[config.mk]
export PLATFORM = asap7
export DESIGN_NAME = clkdiv_ctrl
export DESIGN_NICKNAME = d
export VERILOG_FILES = /design/src/rtl/clkdiv_ctrl.sv
export SDC_FILE = /design/constraint.sdc
export NUM_CORES = 1
export LEC_CHECK = 0
export ABC_CLOCK_PERIOD_IN_PS = 420
export BUFFER_PORTS_ARGS = -buffer_cell BUFx2_ASAP7_75t_R
export CORE_UTILIZATION = 35
export CORNER = BC
export DETAILED_ROUTE_END_ITERATION = 16
export GPL_TIMING_DRIVEN = 0
export SETUP_SLACK_MARGIN = 2.0
export SLEW_MARGIN = 20
export SYNTH_ARGS = -nofsm -noshare
export SYNTH_HDL_FRONTEND = slang
export SYNTH_SLANG_ARGS = --single-unit
export TNS_END_PERCENT = 50
[constraint.sdc]
# times in ps, capacitances in fF
create_clock -name clk -period 420 [get_ports clk]
set_clock_uncertainty 20 [all_clocks]
set_input_delay 63 -clock clk [delete_from_list [all_inputs] [get_ports clk]]
set_output_delay 63 -clock clk [all_outputs]
set_load 1 [all_outputs]
[src/rtl/clkdiv_ctrl.sv]
// Programmable clock divider with glitch-free ratio changes applied only at phase wrap.
// Optional stop/gate feature: define CLKDIV_CTRL_GATE_EN to add stop_req/stopped and the STOP state.
module clkdiv_ctrl (
  input  logic       clk,
  input  logic       rst_n,
  input  logic       div_req,
  input  logic [7:0] div_val,
`ifdef CLKDIV_CTRL_GATE_EN
  input  logic       stop_req,
  output logic       stopped,
`endif
  output logic       div_ack,
  output logic       div_err,
  output logic       busy,
  output logic [7:0] cur_div,
  output logic       div_clk,
  output logic       div_tick
);

  typedef enum logic [1:0] {
    S_RUN  = 2'd0,
`ifdef CLKDIV_CTRL_GATE_EN
    S_STOP = 2'd2,
`endif
    S_PEND = 2'd1
  } state_t;

  state_t     state_q, state_d;
  logic [7:0] cnt_q, cnt_d;
  logic [7:0] cur_q, cur_d;
  logic [7:0] pend_q, pend_d;
  logic       ack_d, err_d, busy_d, clk_d, tick_d;
  logic       div_clk_q, div_tick_q, div_ack_q, div_err_q, busy_q;
  logic       wrap_s, val_ok_s;
  logic [8:0] half_s;
`ifdef CLKDIV_CTRL_GATE_EN
  logic       stopped_q, stopped_d;
`endif

  // Next-state, phase counter and registered-output precomputation.
  always_comb begin
    state_d  = state_q;
    cnt_d    = cnt_q;
    cur_d    = cur_q;
    pend_d   = pend_q;
    ack_d    = 1'b0;
    val_ok_s = (div_val >= 8'd2);
    wrap_s   = (cnt_q == (cur_q - 8'd1));
    err_d    = div_req & ~val_ok_s;
    case (state_q)
      S_RUN: begin
        cnt_d = wrap_s ? 8'd0 : (cnt_q + 8'd1);
`ifdef CLKDIV_CTRL_GATE_EN
        // Stopping at this wrap: nothing is running, so a new ratio applies at once.
        if (wrap_s && stop_req) begin
          state_d = S_STOP;
          if (div_req && val_ok_s) begin
            cur_d = div_val;
            ack_d = 1'b1;
          end else begin
            cur_d = cur_q;
          end
        end else
`endif
        if (div_req && val_ok_s) begin
          pend_d  = div_val;
          state_d = S_PEND;
        end else begin
          state_d = S_RUN;
        end
      end
      S_PEND: begin
        if (wrap_s) begin
          cur_d  = pend_q;
          pend_d = 8'd0;
          ack_d  = 1'b1;
          cnt_d  = 8'd0;
`ifdef CLKDIV_CTRL_GATE_EN
          state_d = stop_req ? S_STOP : S_RUN;
`else
          state_d = S_RUN;
`endif
        end else begin
          cnt_d   = cnt_q + 8'd1;
          state_d = S_PEND;
        end
      end
`ifdef CLKDIV_CTRL_GATE_EN
      S_STOP: begin
        if (div_req && val_ok_s) begin
          cur_d = div_val;
          ack_d = 1'b1;
        end else begin
          cur_d = cur_q;
        end
        if (!stop_req) begin
          state_d = S_RUN;
          cnt_d   = 8'd1;
        end else begin
          state_d = S_STOP;
          cnt_d   = 8'd0;
        end
      end
`endif
      default: begin
        state_d = S_RUN;
        cnt_d   = 8'd0;
      end
    endcase
    half_s = ({1'b0, cur_d} + 9'd1) >> 1;
    clk_d  = ({1'b0, cnt_d} >= half_s);
    tick_d = clk_d & ~div_clk_q;
    busy_d = (state_d == S_PEND);
`ifdef CLKDIV_CTRL_GATE_EN
    stopped_d = (state_d == S_STOP);
`endif
  end

  // State and output registers.
  always_ff @(posedge clk or negedge rst_n) begin
    if (!rst_n) begin
      state_q    <= S_RUN;
      cnt_q      <= 8'd0;
      cur_q      <= 8'd2;
      pend_q     <= 8'd0;
      div_clk_q  <= 1'b0;
      div_tick_q <= 1'b0;
      div_ack_q  <= 1'b0;
      div_err_q  <= 1'b0;
      busy_q     <= 1'b0;
`ifdef CLKDIV_CTRL_GATE_EN
      stopped_q  <= 1'b0;
`endif
    end else begin
      state_q    <= state_d;
      cnt_q      <= cnt_d;
      cur_q      <= cur_d;
      pend_q     <= pend_d;
      div_clk_q  <= clk_d;
      div_tick_q <= tick_d;
      div_ack_q  <= ack_d;
      div_err_q  <= err_d;
      busy_q     <= busy_d;
`ifdef CLKDIV_CTRL_GATE_EN
      stopped_q  <= stopped_d;
`endif
    end
  end

  assign div_clk  = div_clk_q;
  assign div_tick = div_tick_q;
  assign div_ack  = div_ack_q;
  assign div_err  = div_err_q;
  assign busy     = busy_q;
  assign cur_div  = cur_q;
`ifdef CLKDIV_CTRL_GATE_EN
  assign stopped  = stopped_q;
`endif

endmodule

==> After elaboration in Yosys (flattened, before gate mapping) <==
Cells that the tools add are included.
{ "word_totals": {"register_bits": 31, "input_bits": 11, "out_inout_bits": 13} }
{ "op_classes": {"n_addsub": 3, "order_cmp": 2, "eq_ne": 5, "n_mux": 12, "bitwise_logic": 4, "n_reduce_logical": 5} }
{ "op_table": {"columns": ["operator", "n"], "rows": [
  ["$mux W8", 6],
  ["$pmux W8 S2", 1],
  ["$add A8 B1 Y9 const B", 1],
  ["$add A8 B1 Y8 const B", 1],
  ["$eq A8 B8 Y1", 1],
  ["$ge A8 B2 Y1 const B", 1],
  ["$ge A8 B8 Y1", 1],
  ["$sub A8 B1 Y8 const B", 1],
  ["$eq A2 B1 Y1 const B", 2],
  ["$mux W1", 4],
  ["$ne A2 B2 Y1 const B", 2],
  ["$pmux W2 S2", 1],
  ["$reduce_and A3 Y1", 1],
  ["$and A1 B1 Y1", 2],
  ["$logic_not A2 Y1", 1],
  ["$not A1 Y1", 2],
  ["$reduce_bool A2 Y1", 1],
  ["$reduce_or A2 Y1", 1],
  ["$logic_and A1 B1 Y1", 1]
]} }

==> Longest topological paths before layout <==
Gate-level depths: netlist of the first run.
{ "depth": {"ltp_word": 7, "mapped_depth": 13, "depth_no_buf": 12} }

==> Least setup slack after synthesis of the first run <==
Ideal clock, no wire load.
{ "synth_timing": {"kind": "register to register", "startpoint": "register cur_q[1], in the netlist cur_div[1]", "endpoint": "register div_tick_q, in the netlist div_tick", "setup_ps": 5.7, "arrival_time_ps": 348.6, "required_ps": 394.3, "setup_slack_ps": 45.7, "path_stages_with_launch": 13, "path_buffers": 2, "cell_sequence": "DFFASRHQNx1 > BUFx6f > AND5x2 > AND5x1 > NOR3x2 > OR2x2 > BUFx6f > OR5x1 > AO221x2 > OR3x1 > OA211x2 > OA33x2 > AO32x1"} }
{ "synth_via": {"elab_chain_len": 7} }
{ "synth_lines": {"columns": ["element", "line_no", "source"], "rows": [
  ["start: declaration", "30", "logic [7:0] cur_q, cur_d;"],
  ["start signal: assignment", "137", "cur_q <= cur_d;"],
  ["$sub A8 B1 Y8", "48", "wrap_s = (cnt_q == (cur_q - 8'd1));"],
  ["$eq A8 B8 Y1", "48", null],
  ["$mux W8", "73", "if (wrap_s) begin"],
  ["$mux W8", "50", "case (state_q)"],
  ["$add A8 B1 Y9", "110", "half_s = ({1'b0, cur_d} + 9'd1) >> 1;"],
  ["$ge A8 B8 Y1 *", "111", "clk_d = ({1'b0, cnt_d} >= half_s);"],
  ["$and A1 B1 Y1 *", "112", "tick_d = clk_d & ~div_clk_q;"],
  ["net tick_d", "32", "logic ack_d, err_d, busy_d, clk_d, tick_d;"],
  ["end signal: assignment", "140", "div_tick_q <= tick_d;"],
  ["end: declaration", "33", "logic div_clk_q, div_tick_q, div_ack_q, div_err_q, busy_q;"]
]} }
Mark *: on every way through the listed nets, which the timed path passes. The rest lies on a longest branch.
A chain may end at the register's enable or synchronous reset.

==> Worst setup path after layout of the first run <==
{ "layout_timing": {"startpoint": "register cur_q[0], in the netlist cur_div[0]", "endpoint": "register div_tick_q, in the netlist div_tick"} }
Same word-level chain as after synthesis.

==> results of run 1 <==
==> final cells by class <==
| cell class | count | area [sq um] |
|---|---|---|
| Sequential cell | 29 | 11.0 |
| Fill cell | 455 | 49.2 |
| Buffer | 8 | 0.744 |
| Timing Repair Buffer | 23 | 1.68 |
| Multi-Input combinational cell | 156 | 17.6 |
| Tie cell | 29 | 1.27 |
| Tap cell | 68 | 1.98 |
| Inverter | 28 | 1.22 |
| Clock buffer | 7 | 0.612 |
==> kinds of logic (layout without fill, tap and decap cells) <==
group                     Yosys count  after routing  share of synthesized area, %
and+or+nand+nor                    79             79                          25.5
xor gates and xnor gates           16             16                          8.40
other                               1             29                         0.143
buffers and inverters              36             66                          6.45
DFF                                29             29                          36.0
AOI/OAI and AO/OA                  61             61                          23.5
==> registers in the layout (all words and copies together) (netlist names) <==
register,flops
busy,1
cnt_q,8
cur_div,8
div_ack,1
div_clk,1
div_err,1
div_tick,1
pend_q,8
==> how the worst max path moves through the flow <==
stage / slack [ps] / from / to
CTS: 14 / cur_div[0] / div_tick
floorplan: 46 / cur_div[1] / div_tick
finish: 20 / cur_div[0] / div_tick
global placement: 22 / cur_div[2] / div_tick
detailed placement: 18 / cur_div[0] / div_tick
global route: 9 / cur_div[2] / div_tick
==> cell usage in the layout, fill, tap and decap left out, types with 11 or more instances in the layout <==
cell type,instances
BUFx2,34
DFFASRHQNx1,29
TIEHIx1,29
INVx1,28
AO21x1,14
OA21x2,13
NOR2x1,12
OA211x2,11
AND2x2,11
==> power by group through the flow <==
stage	Sequential [mW]	Clock [mW]	Combinational, mW
global placement	0.100	0	0.0299
global route	0.0988	0.0690	0.0316
finish	0.0980	0.0654	0.0298
CTS	0.0982	0.0660	0.0300
detailed placement	0.101	0	0.0299
floorplan	0.0988	0	0.0235
==> routing by layer <==
layer,track usage (%),up-vias,routed length [microns]
M5,1.60,0,16
M3,13.2,83,316
M7,0,-,0
M1,-,872,-
M2,12.6,1253,231
M4,2.09,19,38
M6,0,0,0
==> stage by stage <==
| stage | util (%) | setup slack (ps) |
|---|---|---|
| 6_report | 42.3 | 19.7 |
| 5_1_grt | 42.3 | 8.73 |
| 4_1_cts | 42.3 | 14.5 |
| 3_5_place_dp | 41.5 | 17.9 |
| 3_3_place_gp | 41.5 | 22.1 |
| 2_1_floorplan | - | 45.7 |
==> results.toml, run 1 <==
[outcome]
status = "finished clean"

[logic_synthesis]
syn_inst = 222
ys_seq_area_share_pct = 36.0
synth_cell_types = 36
synth_top_cell_by_area = "DFFASRHQNx1"
synth_top_flop_cell = "DFFASRHQNx1"
synth_area_per_cell_sq_um = 0.138
synthTopCellsByArea = "DFFASRHQNx1 (36%), OA21x2 (4.3%), OA211x2 (4.2%), XNOR2x2 (4.2%), XOR2x2 (4.2%)"
yosysTopAreaCellShare_pct = 36.0
synth_commonest_cells = "DFFASRHQNx1 (29), INVx1 (28), AO21x1 (14)"
synth_area_sq_um = 30.5
ys_ff_latch = 29
yosysMostFrequentCell = "DFFASRHQNx1"
async_flop_share_pct = 100
yosys_warnings = 1

[routing]
first_pass_iters = 4
routed_wl_microns = 602
routed_via_density = 6.40
wl_per_cell_microns = 1.73
num_vias = 2227
drt_iter0_markers = 59
drc_errors = 0
drt.antenna.violating_nets = 0

[sta]
fin_setup_tns_ps = 0
slew_headroom_pct = 69.4
min_period_ps = 400
setup_viol = 0
period_share_pct = 95.3
tightest_slew_ps = 98.0
finalHoldViolCount = 0
drv_slew = 0
grt_setup_unrepaired = "no"
fmax_mhz = 2500
hold_ws_ps = 17.8

[power_and_ir_drop]
clkPwrFrac_pct = 33.8
intPower_mw = 0.132
p_switching_mw = 0.0611
switching_share_pct = 31.6
ir_drop_mv = 1.34
leakage_nw = 20.8
power_frac_comb_pct = 15.4
power.density_mw_per_mm2 = 5350
seq_power_share_pct = 50.7
total_power_mw = 0.193

[floorplan]
io-pin-count = 24
die_area_sq_um = 129
fp.coreArea_sq_um = 85.3
initial_utilization_pct = 35.8
die_x_microns = 11.3
die_h_microns = 11.3
num_rows = 34

[min_path]
min_path_type = "primary input to flop"
hold-path-endpoint = "pend_q[4]"
min_from = "div_val[4]"
hold_depth = 2

[global_route]
grt_max_degree = 30
grt_pass1_vias = 2127
grt_first_pass_wirelength_microns = 989
grt_usage_pct = 6.09
overflow = 0

[clocking]
cts_tree = "done"
cts.sinks = 29
clockBufferDepth = 2
clkSlewWorstSetupHoldPaths_ps = 20
postCtsSetupRepairBufs = 0
numCtsBuffers = 5
cts_max_level = 2
clock_latency_ps = 36
cts-root-buf = "BUFx2"
cts.repair.resized = 0
hold_buffers = 0

[layout]
drive_gt1_share_pct = 37.5
nets = 291
layout.cells.non_filler = 348
syn2layout_area_growth_pct = 18.2
final_cell_area_sq_um = 36.1
diodes = 0

[place]
dp_hpwl_microns = 471
placed_cell_area_sq_um = 35.4
gp_congestion = 0.579
io_buffers = 23
dp_cells = 341

[worst_setup_path]
worst_ep_required_time_ps = 424
path_max_fanout = 10
worst_setup_path_end_kind = "flop"
critPathBufInv = 1
start_kind = "flop"
worstReg2RegStart = "cur_div[0]"
worstPathCellList = "AND5x2 > AND5x1 > NOR3x2 > OR2x2 > BUFx6f > OR5x1 > AOI211x1 > AND4x1 > OA211x2 > OA33x2 > AO32x1"
slowest_delay_ps = 62
rrSetupSlack_ps = 20
cp_slowest_cell = "DFFASRHQNx1"
worstReg2RegEnd = "div_tick"
crit_family = "simple AND/OR/NAND/NOR gates"
worstSetupPathDepth = 11
worst_ep_arrival_time_ps = 404
crit_type = "flop to flop"
r2r_cells = 11

[job]
maxCapViolCount = 0
Note: power is estimated with default switching activity, not from simulation.
==> run 2: changes to the inputs <==
--- a/config.mk
+++ b/config.mk
@@ -7,10 +7,13 @@
 export LEC_CHECK = 0
 export ABC_CLOCK_PERIOD_IN_PS = 420
 export BUFFER_PORTS_ARGS = -buffer_cell BUFx2_ASAP7_75t_R
+export CELL_PAD_IN_SITES_DETAIL_PLACEMENT = 0
+export CELL_PAD_IN_SITES_GLOBAL_PLACEMENT = 1
 export CORE_UTILIZATION = 35
 export CORNER = BC
 export DETAILED_ROUTE_END_ITERATION = 16
 export GPL_TIMING_DRIVEN = 0
+export PLACE_DENSITY_LB_ADDON = 0.1
 export SETUP_SLACK_MARGIN = 2.0
 export SLEW_MARGIN = 20
 export SYNTH_ARGS = -nofsm -noshare
==> run 2 against run 1 <==
Net effect: setup slack better by 1.9 ps; cell count rose by 0.57%; sequential cell count did not move; via count rose by 0.40%; worst hold slack lost 1.3 ps; largest power group unchanged; global-route usage rose by 0.17 points.
==> results.toml, run 2 (synthesized netlist as in run 1, its figures left out) <==
[outcome]
status = "finished clean"

[sta]
tightest_slew_ps = 95.7
min_period_ps = 398
fin_setup_tns_ps = 0
hold_ws_ps = 16.5
fmax_mhz = 2510
finalHoldViolCount = 0
period_share_pct = 94.8
postLayoutSetupSlackWorst_ps = 21.7
slew_headroom_pct = 70.1
drv_slew = 0
grt_setup_unrepaired = "no"
setup_viol = 0

[power_and_ir_drop]
total_power_mw = 0.216
leakage_nw = 21.3
ir_drop_mv = 1.70
power.density_mw_per_mm2 = 5940

[clocking]
cts_max_level = 2
numCtsBuffers = 5
clockBufferDepth = 2
clock_latency_ps = 37
cts-root-buf = "BUFx2"
clkSlewWorstSetupHoldPaths_ps = 23
cts_tree = "done"
cts.sinks = 29
hold_buffers = 0

[routing]
drc_errors = 0
drt.antenna.violating_nets = 0
routed_wl_microns = 631
drt_iter0_markers = 35
first_pass_iters = 3
routed_via_density = 6.39
num_vias = 2236
wl_per_cell_microns = 1.80

[worst_setup_path]
crit_type = "flop to flop"
worstReg2RegStart = "cur_div[2]"
worstPathCellList = "AND5x2 > AND5x1 > NOR3x2 > OR2x2 > BUFx6f > OR5x1 > AOI211x1 > AND4x1 > OA211x2 > OA33x2 > AO32x1"
crit_family = "simple AND/OR/NAND/NOR gates"
slowest_delay_ps = 59
worst_ep_required_time_ps = 424
start_kind = "flop"
path_max_fanout = 10
crit_start = "cur_div[2]"
critPathBufInv = 1
worst_setup_path_end_kind = "flop"
worst_ep_arrival_time_ps = 402
cp_slowest_cell = "DFFASRHQNx1"

[job]
maxCapViolCount = 0

[min_path]
min_from = "div_val[2]"
min_path_type = "primary input to flop"

[floorplan]
io-pin-count = 24
die_area_sq_um = 129
die_x_microns = 11.3
initial_utilization_pct = 35.8
fp.coreArea_sq_um = 85.3
die_h_microns = 11.3
num_rows = 34

[global_route]
overflow = 0
grt_first_pass_wirelength_microns = 1000
m2_usage_pct = 14.4
grt_max_degree = 30
busiest_layer = "M2"
grt_usage_pct = 6.25
grtUsagem3_pct = 12.5
use_m4_pct = 2.06
grt_pass1_vias = 2030

[layout]
syn2layout_area_growth_pct = 19.4
multiInputGateArea_sq_um = 17.6
final_cell_area_sq_um = 36.5
drive_gt1_share_pct = 37.9
nets = 292
diodes = 0
most-common-layout-cells = "BUFx2 (34), DFFASRHQNx1 (29), TIEHIx1 (29), INVx1 (28), AO21x1 (14)"
layout.cells.non_filler = 350
mostFrequentLayoutCell = "BUFx2"
n_fill_cell = 470
fin_util_pct = 42.8
ff_latch_area_sq_um = 11.0

[place]
dp_hpwl_microns = 488
placed_cell_area_sq_um = 35.4
gp_congestion = 0.578
io_buffers = 23
dp_cells = 341
pre_cts_ws_ps = 15.8
-- run 2: cell count changes in the layout (fill, tap and decap cells not counted) --
cell,change
BUFx12,+2
BUFx3,+1
BUFx8,-1
-- run 2: worst paths after layout --
check	cells past startpoint	slack (ps)	endpoint
min	2	17	pend_q[2]
min in group asynchronous	1	18	div_ack
max in group asynchronous	1	320	cur_div[1]
max	11	22	div_tick
max reg2reg	11	22	div_tick
min reg2reg	1	25	cur_div[7]
-- run 2: layout make-up --
class                      count  share of cell area, %
sequential                    29                   30.1
clock buffer                   8                   2.48
inverter                      28                   3.36
timing repair buffer          24                   4.84
multi-input combinational    156                   48.2
buffer                         8                   2.04
tap                           68                   5.44
tie                           29                   3.48
-- run 2: timing repair --
| item | CTS | global route |
|---|---|---|
| resized for setup | 0 | 1 |
| setup endpoints to repair | 0 | 1 |
| setup buffers | 0 | 1 |
-- run 2: report_power, final --
part	switching (mW)	total, mW	internal, mW	leakage, nW
logic	0.0146	0.0298	0.0153	17.4
registers	0.0110	0.0980	0.0870	3.17
clock network	0.0377	0.0886	0.0510	0.718
total	0.0632	0.216	0.153	21.3
-- run 2: worst reg2reg max path: cells and delay by family (launching register included) --
kind / cells / stage delay, ps
flops: 1 / 59
buf+inv: 1 / 15
simple gates: 6 / 196
compound gates: 4 / 96
-- run 2: routing by layer --
| layer | wire, microns | vias up | share of wire [%] |
|---|---|---|---|
| M4 | 35 | 15 | 5.5 |
| M3 | 305 | 81 | 48 |
| M2 | 275 | 1265 | 44 |
| M6 | 0 | 0 | 0 |
| M7 | 0 | - | 0 |
| M1 | - | 875 | - |
| M5 | 15 | 0 | 2.4 |
==> run 3: changes to the inputs <==
--- a/config.mk
+++ b/config.mk
@@ -11,6 +11,7 @@
 export CELL_PAD_IN_SITES_GLOBAL_PLACEMENT = 1
 export CORE_UTILIZATION = 35
 export CORNER = BC
+export CTS_BUF_LIST = BUFx4_ASAP7_75t_R BUFx8_ASAP7_75t_R BUFx16f_ASAP7_75t_R
 export DETAILED_ROUTE_END_ITERATION = 16
 export GPL_TIMING_DRIVEN = 0
 export PLACE_DENSITY_LB_ADDON = 0.1
==> run 3 against run 2 <==
Net effect: count of clock-buffer cells in the layout decreased by 2; global-route usage is essentially flat; die area unchanged; sequential cell count stayed put; highest routed layer unchanged.
==> results.toml, run 3 (synthesized netlist as in run 1, its figures left out) <==
[worst_setup_path]
worst_ep_arrival_time_ps = 406
worst_setup_path_end_kind = "flop"
r2r_cells = 11
worstReg2RegStart = "cur_div[2]"
worst_ep_required_time_ps = 427
worstReg2RegEnd = "div_tick"
crit_type = "flop to flop"
start_kind = "flop"
rrSetupSlack_ps = 22
path_max_fanout = 10

[global_route]
grt_pass1_vias = 2040
grt_usage_pct = 6.29
grt_max_degree = 30
grt_first_pass_wirelength_microns = 1010
overflow = 0

[power_and_ir_drop]
total_power_mw = 0.202
power.density_mw_per_mm2 = 5580
leakage_nw = 20.9
ir_drop_mv = 1.65

[routing]
routed_via_density = 6.34
routed_wl_microns = 629
drt_iter0_markers = 40
wl_m4_microns = 36
drc_errors = 0
num_vias = 2214
first_pass_iters = 3
wl_per_cell_microns = 1.80
m2_length_microns = 269
drt.antenna.violating_nets = 0
wl_m3_microns = 307

[sta]
slew_headroom_pct = 69.9
drv_slew = 0
tightest_slew_ps = 96.2
fin_setup_tns_ps = 0
setup_viol = 0
min_period_ps = 398
period_share_pct = 94.8
finalHoldViolCount = 0
fmax_mhz = 2510
grt_setup_unrepaired = "no"

[layout]
drive_gt1_share_pct = 37.7
nets = 291
n_fill_cell = 469
syn2layout_area_growth_pct = 18.6
diodes = 0
most-common-layout-cells = "DFFASRHQNx1 (29), TIEHIx1 (29), INVx1 (28), BUFx2 (28), AO21x1 (14)"
layout.cells.non_filler = 349

[floorplan]
initial_utilization_pct = 35.8
die_area_sq_um = 129
io-pin-count = 24
num_rows = 34
die_h_microns = 11.3
die_x_microns = 11.3
fp.coreArea_sq_um = 85.3

[clocking]
cts_tree = "done"
cts.sinks = 29
postCtsSetupRepairBufs = 0
cts_max_level = 2
cts.repair.resized = 0
clock_latency_ps = 41
numCtsBuffers = 5
cts-root-buf = "BUFx4"
clkSlewWorstSetupHoldPaths_ps = 16
hold_buffers = 0
clockBufferDepth = 2

[job]
maxCapViolCount = 0

[min_path]
hold-path-endpoint = "pend_q[2]"
min_path_type = "primary input to flop"
min_from = "div_val[2]"
hold_depth = 2

[outcome]
status = "finished clean"

[place]
dp_cells = 341
gp_congestion = 0.578
io_buffers = 23
dp_hpwl_microns = 488
run 3: final cells by class:
cell class	instances	area (sq um)	share of cell area, %
inverters	28	1.22	3.38
well taps	68	1.98	5.48
repair buffers	23	1.68	4.63
multi-input cells	156	17.6	48.6
clock buffers	6	0.612	1.69
plain buffers	8	0.744	2.05
clock inverters	2	0.117	0.322
flip-flops and latches	29	11.0	30.4
tie cells	29	1.27	3.50
run 3: worst max path at each step:
stage                           from  endpoint  slack [ps]  cells after the start
final                     cur_div[2]  div_tick          22                     11
after global routing      cur_div[0]  div_tick           8                     12
after CTS                 cur_div[0]  div_tick          13                     12
after detailed placement  cur_div[0]  div_tick          16                     12
after global placement    cur_div[2]  div_tick          17                     12
after floorplan           cur_div[1]  div_tick          46                     12
run 3: worst max-delay path, stage by stage (launching register included):
cell and delay (ps):
DFFASRHQNx1 57, AND5x2 38, AND5x1 36, NOR3x2 20, OR2x2 22, BUFx6f 15
OR5x1 41, AOI211x1 34, AND4x1 33, OA211x2 22, OA33x2 20, AO32x1 19
run 3: through the flow:
step / area [sq um] / setup slack, ps / hold slack (ps) / util, %
2_1_floorplan: 31.8 / 45.7 / 17.2 / -
3_3_place_gp: 35.4 / 17.3 / 24.9 / 41.5
3_5_place_dp: 35.4 / 15.8 / 25.1 / 41.5
4_1_cts: 36.1 / 12.7 / 14.3 / 42.4
5_1_grt: 36.2 / 7.56 / 12.9 / 42.5
6_report: 36.2 / 21.8 / 14.3 / 42.5
run 3: power breakdown:
| part | total (mW) | switching [mW] | leakage, nW | internal (mW) |
|---|---|---|---|---|
| logic | 0.0299 | 0.0146 | 17.2 | 0.0153 |
| clock network | 0.0736 | 0.0380 | 0.522 | 0.0355 |
| registers | 0.0985 | 0.0110 | 3.17 | 0.0875 |
run 3: per-layer routing:
metal / track usage, % / vias up / share of wire (%)
M1: - / 873 / -
M2: 14.4 / 1244 / 43
M3: 12.6 / 80 / 49
M4: 2.06 / 17 / 5.7
M5: 1.63 / 0 / 2.4
M6: 0 / 0 / 0
M7: 0 / - / 0
